--- config.mk ---
export PLATFORM = ihp-sg13g2
export DESIGN_NAME = control_flat
export DESIGN_NICKNAME = d
export VERILOG_FILES = /design/src/rtl/control_pkg.sv /design/src/rtl/control_if.sv /design/src/rtl/control.sv /design/src/flat_wrapper.sv
export SDC_FILE = /design/constraint.sdc
export NUM_CORES = 1
export LEC_CHECK = 0
export ABC_AREA = 1
export ABC_CLOCK_PERIOD_IN_PS = 800
export BUFFER_PORTS_ARGS = -buffer_cell sg13g2_buf_2
export CAP_MARGIN = 5
export CORE_AREA = 18 18 81 84
export DETAILED_ROUTE_END_ITERATION = 10
export DIE_AREA = 0 0 99 102
export MAX_ROUTING_LAYER = Metal4
export PLACE_DENSITY = 0.44
export SYNTH_ARGS = -nofsm -noshare
export SYNTH_HDL_FRONTEND = slang
export SYNTH_SLANG_ARGS = --single-unit
--- constraint.sdc ---
create_clock -name vclk -period 0.8
set_input_delay 0.08 -clock vclk [all_inputs]
set_output_delay 0.08 -clock vclk [all_outputs]
set_load 0.005 [all_outputs]
--- src/rtl/control_pkg.sv ---
// -----------------------------------------------------------------------------
// control_pkg
//   Types shared by the ID-stage main decoder and its neighbours:
//     opcode_out_t  - pre-decoded instruction enum from the instruction decoder
//     comp_op_t     - branch comparator operation
//     reg_wr_src_t  - register-file write-back source
//     alu_src1_t    - ALU operand A select
//     alu_src2_t    - ALU operand B select
//     alu_op_t      - ALU operation
//     mem_op_t      - data-memory access width/sign
//     ctrl_t        - bundle of every control signal the decoder produces
//   The helper functions build a complete control word for each instruction
//   class on top of CTRL_DEFAULT, so each class is described exactly once.
// -----------------------------------------------------------------------------
package control_pkg;

  typedef enum logic [5:0] {
    OP_NOP,
    OP_LUI, OP_AUIPC, OP_JAL, OP_JALR,
    OP_BEQ, OP_BNE, OP_BLT, OP_BGE, OP_BLTU, OP_BGEU,
    OP_LB, OP_LH, OP_LW, OP_LBU, OP_LHU,
    OP_SB, OP_SH, OP_SW,
    OP_ADDI, OP_SLTI, OP_SLTIU, OP_XORI, OP_ORI, OP_ANDI,
    OP_SLLI, OP_SRLI, OP_SRAI,
    OP_ADD, OP_SUB, OP_SLL, OP_SLT, OP_SLTU, OP_XOR,
    OP_SRL, OP_SRA, OP_OR, OP_AND
  } opcode_out_t;

  typedef enum logic [2:0] {
    BR_NOP, BR_EQ, BR_NE, BR_LT, BR_GE, BR_LTU, BR_GEU
  } comp_op_t;

  typedef enum logic [1:0] {
    WRSRC_ALURES, WRSRC_MEMREAD, WRSRC_PC4
  } reg_wr_src_t;

  typedef enum logic {
    SRC1_REG1, SRC1_PC
  } alu_src1_t;

  typedef enum logic {
    SRC2_REG2, SRC2_IMM
  } alu_src2_t;

  typedef enum logic [3:0] {
    ALU_NOP, ALU_ADD, ALU_SUB, ALU_SLL, ALU_SLT, ALU_SLTU, ALU_XOR,
    ALU_SRL, ALU_SRA, ALU_OR, ALU_AND, ALU_LUI
  } alu_op_t;

  typedef enum logic [3:0] {
    MEM_NOP, MEM_LB, MEM_LH, MEM_LW, MEM_LBU, MEM_LHU, MEM_SB, MEM_SH, MEM_SW
  } mem_op_t;

  typedef struct packed {
    logic        reg_write;
    logic        mem_write;
    logic        mem_read;
    logic        branch;
    logic        jump;
    comp_op_t    comp;
    reg_wr_src_t wr_src;
    alu_src1_t   src1;
    alu_src2_t   src2;
    alu_op_t     alu;
    mem_op_t     mem;
  } ctrl_t;

  // Control word of a bubble: nothing written, nothing accessed, no redirect.
  localparam ctrl_t CTRL_DEFAULT = '{
    reg_write: 1'b0,
    mem_write: 1'b0,
    mem_read:  1'b0,
    branch:    1'b0,
    jump:      1'b0,
    comp:      BR_NOP,
    wr_src:    WRSRC_ALURES,
    src1:      SRC1_REG1,
    src2:      SRC2_REG2,
    alu:       ALU_NOP,
    mem:       MEM_NOP
  };

  // Register-register and register-immediate arithmetic; also LUI/AUIPC base.
  function automatic ctrl_t ctrl_alu(alu_op_t op, alu_src2_t src2);
    ctrl_t c;
    c           = CTRL_DEFAULT;
    c.reg_write = 1'b1;
    c.src2      = src2;
    c.alu       = op;
    return c;
  endfunction

  // Loads: address = rs1 + imm, result comes back from memory.
  function automatic ctrl_t ctrl_load(mem_op_t m);
    ctrl_t c;
    c           = CTRL_DEFAULT;
    c.reg_write = 1'b1;
    c.mem_read  = 1'b1;
    c.wr_src    = WRSRC_MEMREAD;
    c.src2      = SRC2_IMM;
    c.alu       = ALU_ADD;
    c.mem       = m;
    return c;
  endfunction

  // Stores: address = rs1 + imm, no register write-back.
  function automatic ctrl_t ctrl_store(mem_op_t m);
    ctrl_t c;
    c           = CTRL_DEFAULT;
    c.mem_write = 1'b1;
    c.src2      = SRC2_IMM;
    c.alu       = ALU_ADD;
    c.mem       = m;
    return c;
  endfunction

  // Branches: the ALU forms the target PC + imm while the comparator
  // evaluates rs1 against rs2.
  function automatic ctrl_t ctrl_branch(comp_op_t cmp);
    ctrl_t c;
    c        = CTRL_DEFAULT;
    c.branch = 1'b1;
    c.comp   = cmp;
    c.src1   = SRC1_PC;
    c.src2   = SRC2_IMM;
    c.alu    = ALU_ADD;
    return c;
  endfunction

  // JAL (base = PC) and JALR (base = rs1): link register receives PC+4.
  function automatic ctrl_t ctrl_jump(alu_src1_t base);
    ctrl_t c;
    c           = CTRL_DEFAULT;
    c.reg_write = 1'b1;
    c.jump      = 1'b1;
    c.wr_src    = WRSRC_PC4;
    c.src1      = base;
    c.src2      = SRC2_IMM;
    c.alu       = ALU_ADD;
    return c;
  endfunction

endpackage

--- src/rtl/control_if.sv ---
// -----------------------------------------------------------------------------
// control_if
//   Decoder-facing bundle of the ID stage.
//     opcode_in          pre-decoded instruction (driven by the ID stage)
//     reg_do_write_ctrl  register-file write enable for rd
//     mem_do_write_ctrl  data-memory store enable
//     mem_do_read_ctrl   data-memory load enable
//     do_branch          conditional branch, taken when comp_ctrl holds
//     do_jump            unconditional jump (JAL/JALR)
//     comp_ctrl          branch comparator op
//     reg_wr_src_ctrl    rd write-back source
//     alu_src1_ctrl      ALU operand A select
//     alu_src2_ctrl      ALU operand B select
//     alu_ctrl           ALU operation
//     mem_ctrl           memory access width/sign
//   Modports:
//     master - the ID stage: drives opcode_in, consumes the control signals
//     slave  - the decoder: consumes opcode_in, drives the control signals
// -----------------------------------------------------------------------------
interface control_if;
  import control_pkg::*;

  opcode_out_t opcode_in;
  logic        reg_do_write_ctrl;
  logic        mem_do_write_ctrl;
  logic        mem_do_read_ctrl;
  logic        do_branch;
  logic        do_jump;
  comp_op_t    comp_ctrl;
  reg_wr_src_t reg_wr_src_ctrl;
  alu_src1_t   alu_src1_ctrl;
  alu_src2_t   alu_src2_ctrl;
  alu_op_t     alu_ctrl;
  mem_op_t     mem_ctrl;

  modport master (
    output opcode_in,
    input  reg_do_write_ctrl, mem_do_write_ctrl, mem_do_read_ctrl,
    input  do_branch, do_jump, comp_ctrl, reg_wr_src_ctrl,
    input  alu_src1_ctrl, alu_src2_ctrl, alu_ctrl, mem_ctrl
  );

  modport slave (
    input  opcode_in,
    output reg_do_write_ctrl, mem_do_write_ctrl, mem_do_read_ctrl,
    output do_branch, do_jump, comp_ctrl, reg_wr_src_ctrl,
    output alu_src1_ctrl, alu_src2_ctrl, alu_ctrl, mem_ctrl
  );

endinterface

--- src/rtl/control.sv ---
// -----------------------------------------------------------------------------
// control
//   ID-stage main decoder of the 5-stage RV32I pipeline. Maps the pre-decoded
//   opcode to every datapath control signal. Purely combinational: outputs
//   follow opcode_in in the same cycle, regardless of rst_n. The ID/EX
//   pipeline register downstream captures them.
//   Ports:
//     clk    clock (present for interface uniformity, no state here)
//     rst_n  synchronous active-low reset (likewise unused: outputs are never
//            reset, a bubble is expressed by driving OP_NOP)
//     ctl    control_if.slave - opcode in, control signals out
// -----------------------------------------------------------------------------
module control
  import control_pkg::*;
(
  input  logic      clk,
  input  logic      rst_n,
  control_if.slave  ctl
);

  ctrl_t c;

  // clk/rst_n are intentionally not consumed by any logic.
  logic unused_clk_rst;
  assign unused_clk_rst = clk ^ rst_n;

  always_comb begin
    // NOTE: every field gets its default before the case, so any path that
    // does not override a field still assigns it and no latch is inferred.
    c = CTRL_DEFAULT;
    case (ctl.opcode_in)
      OP_LUI:   c = ctrl_alu(ALU_LUI, SRC2_IMM);
      OP_AUIPC: begin
        c      = ctrl_alu(ALU_ADD, SRC2_IMM);
        c.src1 = SRC1_PC;
      end
      OP_JAL:   c = ctrl_jump(SRC1_PC);
      OP_JALR:  c = ctrl_jump(SRC1_REG1);

      OP_BEQ:   c = ctrl_branch(BR_EQ);
      OP_BNE:   c = ctrl_branch(BR_NE);
      OP_BLT:   c = ctrl_branch(BR_LT);
      OP_BGE:   c = ctrl_branch(BR_GE);
      OP_BLTU:  c = ctrl_branch(BR_LTU);
      OP_BGEU:  c = ctrl_branch(BR_GEU);

      OP_LB:    c = ctrl_load(MEM_LB);
      OP_LH:    c = ctrl_load(MEM_LH);
      OP_LW:    c = ctrl_load(MEM_LW);
      OP_LBU:   c = ctrl_load(MEM_LBU);
      OP_LHU:   c = ctrl_load(MEM_LHU);

      OP_SB:    c = ctrl_store(MEM_SB);
      OP_SH:    c = ctrl_store(MEM_SH);
      OP_SW:    c = ctrl_store(MEM_SW);

      OP_ADDI:  c = ctrl_alu(ALU_ADD,  SRC2_IMM);
      OP_SLTI:  c = ctrl_alu(ALU_SLT,  SRC2_IMM);
      OP_SLTIU: c = ctrl_alu(ALU_SLTU, SRC2_IMM);
      OP_XORI:  c = ctrl_alu(ALU_XOR,  SRC2_IMM);
      OP_ORI:   c = ctrl_alu(ALU_OR,   SRC2_IMM);
      OP_ANDI:  c = ctrl_alu(ALU_AND,  SRC2_IMM);
      OP_SLLI:  c = ctrl_alu(ALU_SLL,  SRC2_IMM);
      OP_SRLI:  c = ctrl_alu(ALU_SRL,  SRC2_IMM);
      OP_SRAI:  c = ctrl_alu(ALU_SRA,  SRC2_IMM);

      OP_ADD:   c = ctrl_alu(ALU_ADD,  SRC2_REG2);
      OP_SUB:   c = ctrl_alu(ALU_SUB,  SRC2_REG2);
      OP_SLL:   c = ctrl_alu(ALU_SLL,  SRC2_REG2);
      OP_SLT:   c = ctrl_alu(ALU_SLT,  SRC2_REG2);
      OP_SLTU:  c = ctrl_alu(ALU_SLTU, SRC2_REG2);
      OP_XOR:   c = ctrl_alu(ALU_XOR,  SRC2_REG2);
      OP_SRL:   c = ctrl_alu(ALU_SRL,  SRC2_REG2);
      OP_SRA:   c = ctrl_alu(ALU_SRA,  SRC2_REG2);
      OP_OR:    c = ctrl_alu(ALU_OR,   SRC2_REG2);
      OP_AND:   c = ctrl_alu(ALU_AND,  SRC2_REG2);

      // OP_NOP and encodings beyond the enum keep the bubble word.
      default:  c = CTRL_DEFAULT;
    endcase
  end

  assign ctl.reg_do_write_ctrl = c.reg_write;
  assign ctl.mem_do_write_ctrl = c.mem_write;
  assign ctl.mem_do_read_ctrl  = c.mem_read;
  assign ctl.do_branch         = c.branch;
  assign ctl.do_jump           = c.jump;
  assign ctl.comp_ctrl         = c.comp;
  assign ctl.reg_wr_src_ctrl   = c.wr_src;
  assign ctl.alu_src1_ctrl     = c.src1;
  assign ctl.alu_src2_ctrl     = c.src2;
  assign ctl.alu_ctrl          = c.alu;
  assign ctl.mem_ctrl          = c.mem;

endmodule

--- src/flat_wrapper.sv ---
// flat-port wrapper written by rule: the top's interface ports become plain ports
module control_flat import control_pkg::*;
  (clk, rst_n, ctl_opcode_in, ctl_reg_do_write_ctrl, ctl_mem_do_write_ctrl, ctl_mem_do_read_ctrl, ctl_do_branch, ctl_do_jump, ctl_comp_ctrl, ctl_reg_wr_src_ctrl, ctl_alu_src1_ctrl, ctl_alu_src2_ctrl, ctl_alu_ctrl, ctl_mem_ctrl);
  control_if ctl_i ();
  input  logic clk;
  input  logic rst_n;
  input wire logic [$bits(ctl_i.opcode_in)-1:0] ctl_opcode_in;
  output wire logic [$bits(ctl_i.reg_do_write_ctrl)-1:0] ctl_reg_do_write_ctrl;
  output wire logic [$bits(ctl_i.mem_do_write_ctrl)-1:0] ctl_mem_do_write_ctrl;
  output wire logic [$bits(ctl_i.mem_do_read_ctrl)-1:0] ctl_mem_do_read_ctrl;
  output wire logic [$bits(ctl_i.do_branch)-1:0] ctl_do_branch;
  output wire logic [$bits(ctl_i.do_jump)-1:0] ctl_do_jump;
  output wire logic [$bits(ctl_i.comp_ctrl)-1:0] ctl_comp_ctrl;
  output wire logic [$bits(ctl_i.reg_wr_src_ctrl)-1:0] ctl_reg_wr_src_ctrl;
  output wire logic [$bits(ctl_i.alu_src1_ctrl)-1:0] ctl_alu_src1_ctrl;
  output wire logic [$bits(ctl_i.alu_src2_ctrl)-1:0] ctl_alu_src2_ctrl;
  output wire logic [$bits(ctl_i.alu_ctrl)-1:0] ctl_alu_ctrl;
  output wire logic [$bits(ctl_i.mem_ctrl)-1:0] ctl_mem_ctrl;
  assign ctl_i.opcode_in = ctl_opcode_in;
  assign ctl_reg_do_write_ctrl = ctl_i.reg_do_write_ctrl;
  assign ctl_mem_do_write_ctrl = ctl_i.mem_do_write_ctrl;
  assign ctl_mem_do_read_ctrl = ctl_i.mem_do_read_ctrl;
  assign ctl_do_branch = ctl_i.do_branch;
  assign ctl_do_jump = ctl_i.do_jump;
  assign ctl_comp_ctrl = ctl_i.comp_ctrl;
  assign ctl_reg_wr_src_ctrl = ctl_i.reg_wr_src_ctrl;
  assign ctl_alu_src1_ctrl = ctl_i.alu_src1_ctrl;
  assign ctl_alu_src2_ctrl = ctl_i.alu_src2_ctrl;
  assign ctl_alu_ctrl = ctl_i.alu_ctrl;
  assign ctl_mem_ctrl = ctl_i.mem_ctrl;
  control u_core (.clk(clk), .rst_n(rst_n), .ctl(ctl_i));
endmodule
==> flow_metrics.py, run 1 <==
metrics = {
    "sta": {
        "post-route-min-period_ns": 0.729,
        "drv_slew": 0,
        "worst_slew_pin_slew_ns": 0.127,
        "setup_viol": 0,
        "drv_fanout": 0,
        "relSlewSlack_pct": 94.9,
        "hold_viol": 0,
        "rsz0062_at_grt": "yes",
        "max_freq_mhz": 1370,
        "finalCritPeriodShare_pct": 91.2,
    },
    "detailed_routing": {
        "route.detailed.wl_per_inst_um": 20.1,
        "vias": 682,
        "drc_errors": 0,
        "drt_iter0_drc": 41,
        "first_pass_iters": 4,
        "routed_via_density": 5.33,
        "routed_wl_um": 2570,
        "drtAntennaViolNets": 0,
    },
    "finish": {
        "nClkBuffers": 0,
        "area_growth_pct": 34.2,
        "design.seq.count": 0,
        "regArea_um2": 0,
        "final_nets": 138,
        "layout-drive-gt1-share_pct": 39.8,
        "finalInstanceArea_mm2": 0.00115,
        "fill_cells": 312,
        "diodes": 0,
    },
    "power_and_ir_drop": {
        "p_sw_uw": 109,
        "combinationalPowerShare_pct": 99.9,
        "vdd_drop_max_uv": 1130,
        "p_leak_nw": 180,
        "switching_share_pct": 56.2,
        "internal_power_uw": 84.8,
        "comb_power_uw": 194,
        "power_leader": "combinational cells",
        "powerSeq_uw": 0,
        "finalPower_uw": 194,
        "p_seq_share_pct": 0,
        "power.density_mw_per_mm2": 168,
    },
    "logic_synthesis": {
        "synth_area_um2": 860,
        "avgSynthCellArea_um2": 9.05,
        "synth_warnings": 1,
        "synthesis.nets": 103,
        "synth_cell_type_count": 18,
        "yosysSeqAreaShare_pct": 0,
        "synth_cells": 95,
    },
    "setup_path": {
        "path_delay_family": "buffers and inverters",
        "cp_cell_sequence": "buf_2 -> inv_1 -> nand2_2 -> buf_1 -> o21ai_1 -> buf_2",
        "path_common_cell": "buf_2",
        "crit_end": "ctl_mem_ctrl[1]",
        "cp.depth": 6,
        "startpoint": "ctl_opcode_in[5]",
        "crit_type": "primary input to output pin",
        "worst_ep_arrival_time_ns": 0.65,
        "critPathCaptureType": "output pin",
        "cpPeakStageDelay_ns": 0.11,
        "crit_fanout": 5,
        "critPathSlowestCell": "nand2_2",
        "required_ns": 0.72,
        "crit_path_start_kind": "primary input",
        "crit_buf_inv": 4,
    },
    "global_routing": {
        "grt-ovfl-total": 0,
        "grt_pass1_vias": 705,
        "grt_pass1_wl_um": 4180,
        "grt_start_max_net_pins": 9,
        "grt_util_all_layers_pct": 4.82,
        "antenna_found_initial": 0,
    },
    "die": {
        "n_tap_cell": 0,
        "start_util_pct": 21.4,
        "fp.coreArea_mm2": 0.00401,
        "pin_count": 28,
        "die_area_mm2": 0.0101,
        "rows": 17,
        "die-height_um": 102,
        "die_x_um": 99,
    },
    "placement": {
        "place_hpwl_um": 2140,
        "dpl_cell_area_mm2": 0.00106,
        "gp_congestion": 0.608,
        "port_buffers": 26,
    },
    "hold_path": {
        "min_path_type": "primary input to output pin",
    },
    "clock_tree": {
        "postCtsHoldBufs": 0,
    },
    "flow_run": {
        "cap_violations": 0,
    },
    "run_status": {
        "status": "finished, final reports clean",
    },
}
-- cells in the mapped netlist (3+ instances only) --
cell,number,share of area [%]
inv_1,7,4.4
a21oi_1,7,7.4
nand3_1,11,12
nor3_1,3,3.2
nand2b_1,3,3.2
nor2_1,8,6.8
o21ai_1,3,3.2
inv_2,4,3.4
nand2_2,3,3.8
nand2_1,28,24
nor2_2,8,10
-- power by group through the flow --
stage	logic (mW)	registers (mW)	clock network (mW)
after global placement	0.176	0	0
after CTS	0.176	0	0
after global routing	0.218	0	0
after floorplan	0.116	0	0
after detailed placement	0.176	0	0
-- metrics by stage --
stage	hold WS (ns)	setup WS, ns	utilization, %	setup TNS (ns)	cells
after detailed placement	0.344	0.00423	26.3	0	124
after global placement	0.342	0.00577	26.3	0	124
final	0.355	0.0707	28.8	0	128
after CTS	0.344	0.00205	26.3	0	124
after global routing	0.372	-0.0132	28.8	-0.0197	128
after floorplan	0.185	0.231	-	0	95
-- layout by cell type, fill, tap and decap left out --
| cell | count |
|---|---|
| inv_1 | 7 |
| buf_4 | 3 |
| nor3_2 | 1 |
| buf_8 | 2 |
| nand3b_1 | 1 |
| nand3_1 | 11 |
| nor2_1 | 6 |
| nor3_1 | 2 |
| or2_1 | 2 |
| nand2b_1 | 3 |
| nand2_2 | 7 |
| nor2_2 | 10 |
| a21oi_1 | 7 |
| o21ai_1 | 3 |
| nand2_1 | 24 |
| nand4_1 | 1 |
| inv_2 | 4 |
| buf_2 | 23 |
| buf_1 | 10 |
| inv_8 | 1 |
-- timing repair --
action	4_1_cts	5_1_grt
setup buffers	0	4
hold endpoints to repair	0	0
gates resized for setup	0	13
endpoints found under the setup margin	0	14
-- layout make-up --
class              count  area (µm²)  share of cell area [%]
inverters             12        85.3                    7.39
multi-input cells     78         697                    60.4
repair buffers        38         372                    32.2
-- metal layers --
| layer | share of wire, % | global-route usage (%) | wire [µm] |
|---|---|---|---|
| Metal4 | 1.4 | 0 | 35 |
| Metal3 | 44 | 5.57 | 1140 |
| Metal5 | 0 | - | 0 |
| Metal2 | 54 | 8.70 | 1390 |
-- cell families after synthesis --
logic type	share of synthesized area (%)
buf+inv	22.4
compound gates	10.5
simple gates	67.1
-- worst min-delay path by stage --
stage                                start              end  slack [ns]  cells past startpoint
after detailed placement  ctl_opcode_in[5]  ctl_mem_ctrl[2]        0.34                      3
after floorplan           ctl_opcode_in[5]  ctl_mem_ctrl[2]        0.18                      1
after global placement    ctl_opcode_in[5]  ctl_mem_ctrl[2]        0.34                      3
after global routing      ctl_opcode_in[5]  ctl_mem_ctrl[2]        0.37                      3
after CTS                 ctl_opcode_in[5]  ctl_mem_ctrl[2]        0.34                      3
final                     ctl_opcode_in[5]  ctl_mem_ctrl[2]        0.35                      3
No activity file was read; power rests on OpenSTA's default activity.
==> inputs of run 2 (changes only) <==
--- a/config.mk
+++ b/config.mk
@@ -13,7 +13,7 @@
 export DETAILED_ROUTE_END_ITERATION = 10
 export DIE_AREA = 0 0 99 102
 export MAX_ROUTING_LAYER = Metal4
-export PLACE_DENSITY = 0.44
+export PLACE_DENSITY_LB_ADDON = 0.25
 export SYNTH_ARGS = -nofsm -noshare
 export SYNTH_HDL_FRONTEND = slang
 export SYNTH_SLANG_ARGS = --single-unit
==> flow_metrics.py, run 2 (synthesized netlist as in run 1, its figures left out) <==
metrics = {
    "run_status": {
        "status": "finished, final reports clean",
    },
    "power_and_ir_drop": {
        "power.density_mw_per_mm2": 168,
        "p_seq_share_pct": 0,
        "p_leak_nw": 178,
        "finalPower_uw": 194,
        "powerSeq_uw": 0,
        "switching_share_pct": 57.1,
        "comb_power_uw": 194,
        "power_leader": "combinational cells",
        "vdd_drop_max_uv": 2020,
        "p_sw_uw": 111,
        "internal_power_uw": 83.0,
        "combinationalPowerShare_pct": 99.9,
    },
    "detailed_routing": {
        "route.detailed.wl_per_inst_um": 19.8,
        "drc_errors": 0,
        "wl_metal2_um": 1360,
        "drt_iter0_drc": 38,
        "drtAntennaViolNets": 0,
        "routed_wl_um": 2510,
        "wl_metal4_um": 35,
        "wl_metal3_um": 1120,
        "routed_via_density": 5.11,
        "first_pass_iters": 4,
        "vias": 649,
    },
    "setup_path": {
        "crit_type": "primary input to output pin",
        "crit_path_start_kind": "primary input",
        "crit_fanout": 7,
        "required_ns": 0.72,
        "worst_ep_arrival_time_ns": 0.67,
        "critPathCaptureType": "output pin",
    },
    "finish": {
        "diodes": 0,
        "fin_util_pct": 28.8,
        "mostFrequentLayoutCell": "buf_2",
        "layout-drive-gt1-share_pct": 44.9,
        "finalInstanceArea_mm2": 0.00115,
        "final_nets": 137,
        "final_cell_mix": "buf_2 (26), nand2_1 (22), nor2_2 (11), nand3_1 (11)",
        "nClkBuffers": 0,
        "area_growth_pct": 34.2,
        "design.seq.count": 0,
        "multi_input_area_um2": 713,
        "regArea_um2": 0,
        "fill_cells": 317,
    },
    "die": {
        "n_tap_cell": 0,
        "die_area_mm2": 0.0101,
        "fp.coreArea_mm2": 0.00401,
        "pin_count": 28,
        "die_x_um": 99,
        "die-height_um": 102,
        "rows": 17,
        "start_util_pct": 21.4,
    },
    "sta": {
        "rsz0062_at_grt": "yes",
        "finalCritPeriodShare_pct": 93.5,
        "hold_viol": 0,
        "post-route-min-period_ns": 0.748,
        "setup_viol": 0,
        "worst_slew_pin_slew_ns": 0.158,
        "drv_slew": 0,
        "relSlewSlack_pct": 93.7,
        "max_freq_mhz": 1340,
        "drv_fanout": 0,
    },
    "global_routing": {
        "antenna_found_initial": 0,
        "grt_util_all_layers_pct": 4.74,
        "grt_pass1_wl_um": 4130,
        "grt_pass1_vias": 692,
        "grt-ovfl-total": 0,
        "grt_start_max_net_pins": 8,
    },
    "placement": {
        "dpl_cell_area_mm2": 0.00107,
        "gp_congestion": 0.659,
        "port_buffers": 26,
        "place_hpwl_um": 2160,
    },
    "hold_path": {
        "min_path_type": "primary input to output pin",
    },
    "clock_tree": {
        "postCtsHoldBufs": 0,
    },
    "flow_run": {
        "cap_violations": 0,
    },
}
## run 2: path summary, 6_finish.rpt
path | depth (start not counted) | startpoint | endpoint
setup / recovery | 6 | ctl_opcode_in[3] | ctl_alu_ctrl[2]
hold / removal | 3 | ctl_opcode_in[5] | ctl_mem_ctrl[2]
## run 2: layer usage
| layer | share of wire (%) | GRT usage [%] | up-vias |
|---|---|---|---|
| Metal5 | 0 | - | - |
| Metal4 | 1.4 | 0 | 0 |
| Metal3 | 45 | 5.43 | 8 |
| Metal2 | 54 | 8.60 | 280 |
| Metal1 | - | - | 361 |
## run 2: critical path: stages
cell     delay, ns
buf_2         0.12
inv_8         0.05
nand3_1       0.16
or2_1         0.15
nand2_1       0.04
buf_2         0.07
## run 2: cell type report
cell class	instances	share of cell area (%)
multi-input cells	78	61.8
repair buffers	37	30.2
inverters	12	8.02
## run 2: repair_timing
| action | CTS | global route |
|---|---|---|
| setup buffers | 0 | 3 |
| resized for setup | 0 | 15 |
| endpoints found under the setup margin | 0 | 11 |
## run 2: power by group through the flow
stage | Sequential (mW) | Combinational, mW | Clock, mW
after global routing | 0 | 0.217 | 0
after CTS | 0 | 0.179 | 0
after global placement | 0 | 0.177 | 0
after floorplan | 0 | 0.116 | 0
after detailed placement | 0 | 0.178 | 0
## run 2: through the flow
stage,hold slack (ns),cells,setup WS (ns),setup TNS (ns)
6_report,0.347,127,0.0520,0
5_1_grt,0.360,127,-0.00787,-0.00787
4_1_cts,0.342,124,0.0305,0
3_5_place_dp,0.342,124,0.0342,0
3_3_place_gp,0.339,124,0.0341,0
2_1_floorplan,0.185,95,0.231,0
==> inputs of run 3 (changes only) <==
--- a/config.mk
+++ b/config.mk
@@ -6,12 +6,11 @@
 export NUM_CORES = 1
 export LEC_CHECK = 0
 export ABC_AREA = 1
-export ABC_CLOCK_PERIOD_IN_PS = 800
-export BUFFER_PORTS_ARGS = -buffer_cell sg13g2_buf_2
 export CAP_MARGIN = 5
 export CORE_AREA = 18 18 81 84
 export DETAILED_ROUTE_END_ITERATION = 10
 export DIE_AREA = 0 0 99 102
+export DONT_BUFFER_PORTS = 1
 export MAX_ROUTING_LAYER = Metal4
 export PLACE_DENSITY_LB_ADDON = 0.25
 export SYNTH_ARGS = -nofsm -noshare
==> flow_metrics.py, run 3 (synthesized netlist as in run 1, its figures left out) <==
metrics = {
    "power_and_ir_drop": {
        "power_leader": "combinational cells",
        "vdd_drop_max_uv": 1500,
        "power.density_mw_per_mm2": 143,
        "p_sw_uw": 71.6,
        "powerSeq_uw": 0,
        "p_leak_nw": 202,
        "combinationalPowerShare_pct": 99.8,
        "internal_power_uw": 35.8,
        "p_seq_share_pct": 0,
        "finalPower_uw": 108,
        "switching_share_pct": 66.5,
        "comb_power_uw": 107,
    },
    "detailed_routing": {
        "vias": 529,
        "drc_errors": 0,
        "route.detailed.wl_per_inst_um": 24.3,
        "drtAntennaViolNets": 0,
        "drt_iter0_drc": 35,
        "routed_wl_um": 2180,
        "first_pass_iters": 4,
        "routed_via_density": 5.88,
    },
    "setup_path": {
        "required_ns": 0.72,
        "crit_buf_inv": 2,
        "path_delay_family": "simple AND/OR/NAND/NOR gates",
        "critPathSlowestCell": "nand2_1",
        "cp_cell_sequence": "inv_1 -> nand2_1 -> inv_1 -> nand3_1 -> nand2_1",
        "crit_fanout": 6,
        "crit_path_start_kind": "primary input",
        "worst_ep_arrival_time_ns": 0.55,
        "cpPeakStageDelay_ns": 0.16,
        "critPathCaptureType": "output pin",
        "crit_type": "primary input to output pin",
    },
    "finish": {
        "area_growth_pct": -12.4,
        "mostFrequentLayoutCell": "nand2_1",
        "layout-drive-gt1-share_pct": 17.8,
        "regArea_um2": 0,
        "multi_input_area_um2": 668,
        "fin_util_pct": 18.8,
        "final_nets": 100,
        "design.seq.count": 0,
        "nClkBuffers": 0,
        "final_cell_mix": "nand2_1 (28), nand3_1 (11), nor2_1 (8), nor2_2 (8)",
        "diodes": 0,
        "fill_cells": 319,
    },
    "clock_tree": {
        "postCtsHoldBufs": 0,
        "postCtsSetupBuffers": 0,
        "cts_resized": 0,
    },
    "sta": {
        "finalCritPeriodShare_pct": 79.0,
        "max_freq_mhz": 1580,
        "relSlewSlack_pct": 91.9,
        "drv_fanout": 0,
        "hold_ws_ns": 0.194,
        "worst_slew_pin_slew_ns": 0.204,
        "rsz0062_at_grt": "no",
        "post-route-min-period_ns": 0.632,
        "hold_viol": 0,
        "setup_viol": 0,
        "drv_slew": 0,
        "fin_tns_setup_ns": 0,
    },
    "placement": {
        "port_buffers": 0,
        "gp_congestion": 0.629,
        "place_hpwl_um": 1930,
    },
    "hold_path": {
        "min_path_type": "primary input to output pin",
    },
    "global_routing": {
        "grt-ovfl-total": 0,
        "antenna_found_initial": 0,
        "grt_start_max_net_pins": 11,
        "grt_pass1_vias": 565,
        "grt_pass1_wl_um": 3500,
        "grt_util_all_layers_pct": 4.22,
    },
    "die": {
        "start_util_pct": 21.4,
        "rows": 17,
        "n_tap_cell": 0,
        "die_x_um": 99,
        "fp.coreArea_mm2": 0.00401,
        "die_area_mm2": 0.0101,
        "pin_count": 28,
        "die-height_um": 102,
    },
    "logic_synthesis": {
        "synth_warnings": 0,
    },
    "flow_run": {
        "cap_violations": 0,
    },
    "run_status": {
        "status": "finished, final reports clean",
    },
}
## run 3: power groups by stage
| stage | sequential (mW) | combinational [mW] | clock, mW |
|---|---|---|---|
| floorplan | 0 | 0.116 | 0 |
| global placement | 0 | 0.110 | 0 |
| detailed placement | 0 | 0.110 | 0 |
| CTS | 0 | 0.110 | 0 |
| global route | 0 | 0.126 | 0 |
## run 3: layout make-up
class	count	share of cell area, %
inverters	12	11.3
multi-input cells	78	88.7
## run 3: final timing paths
| check | from | to | cells after the start |
|---|---|---|---|
| worst max-delay path | ctl_opcode_in[5] | ctl_alu_ctrl[0] | 5 |
| worst min-delay path | ctl_opcode_in[5] | ctl_mem_ctrl[2] | 1 |
## run 3: per-stage QoR
stage	instance area, µm²	setup slack [ns]	instances
after floorplan	860	0.231	95
after global placement	753	0.173	90
after detailed placement	753	0.170	90
after CTS	753	0.166	90
after global routing	753	0.0816	90
final	753	0.168	90
## run 3: routing by layer
metal   vias to the layer above  share of wire [%]  GRT usage [%]  wire length, µm
Metal1                      286                  -              -                -
Metal2                      241                 52           7.48             1130
Metal5                        -                  0              -                0
Metal3                        2                 48           4.94             1060
Metal4                        0              0.046         0.0470                1
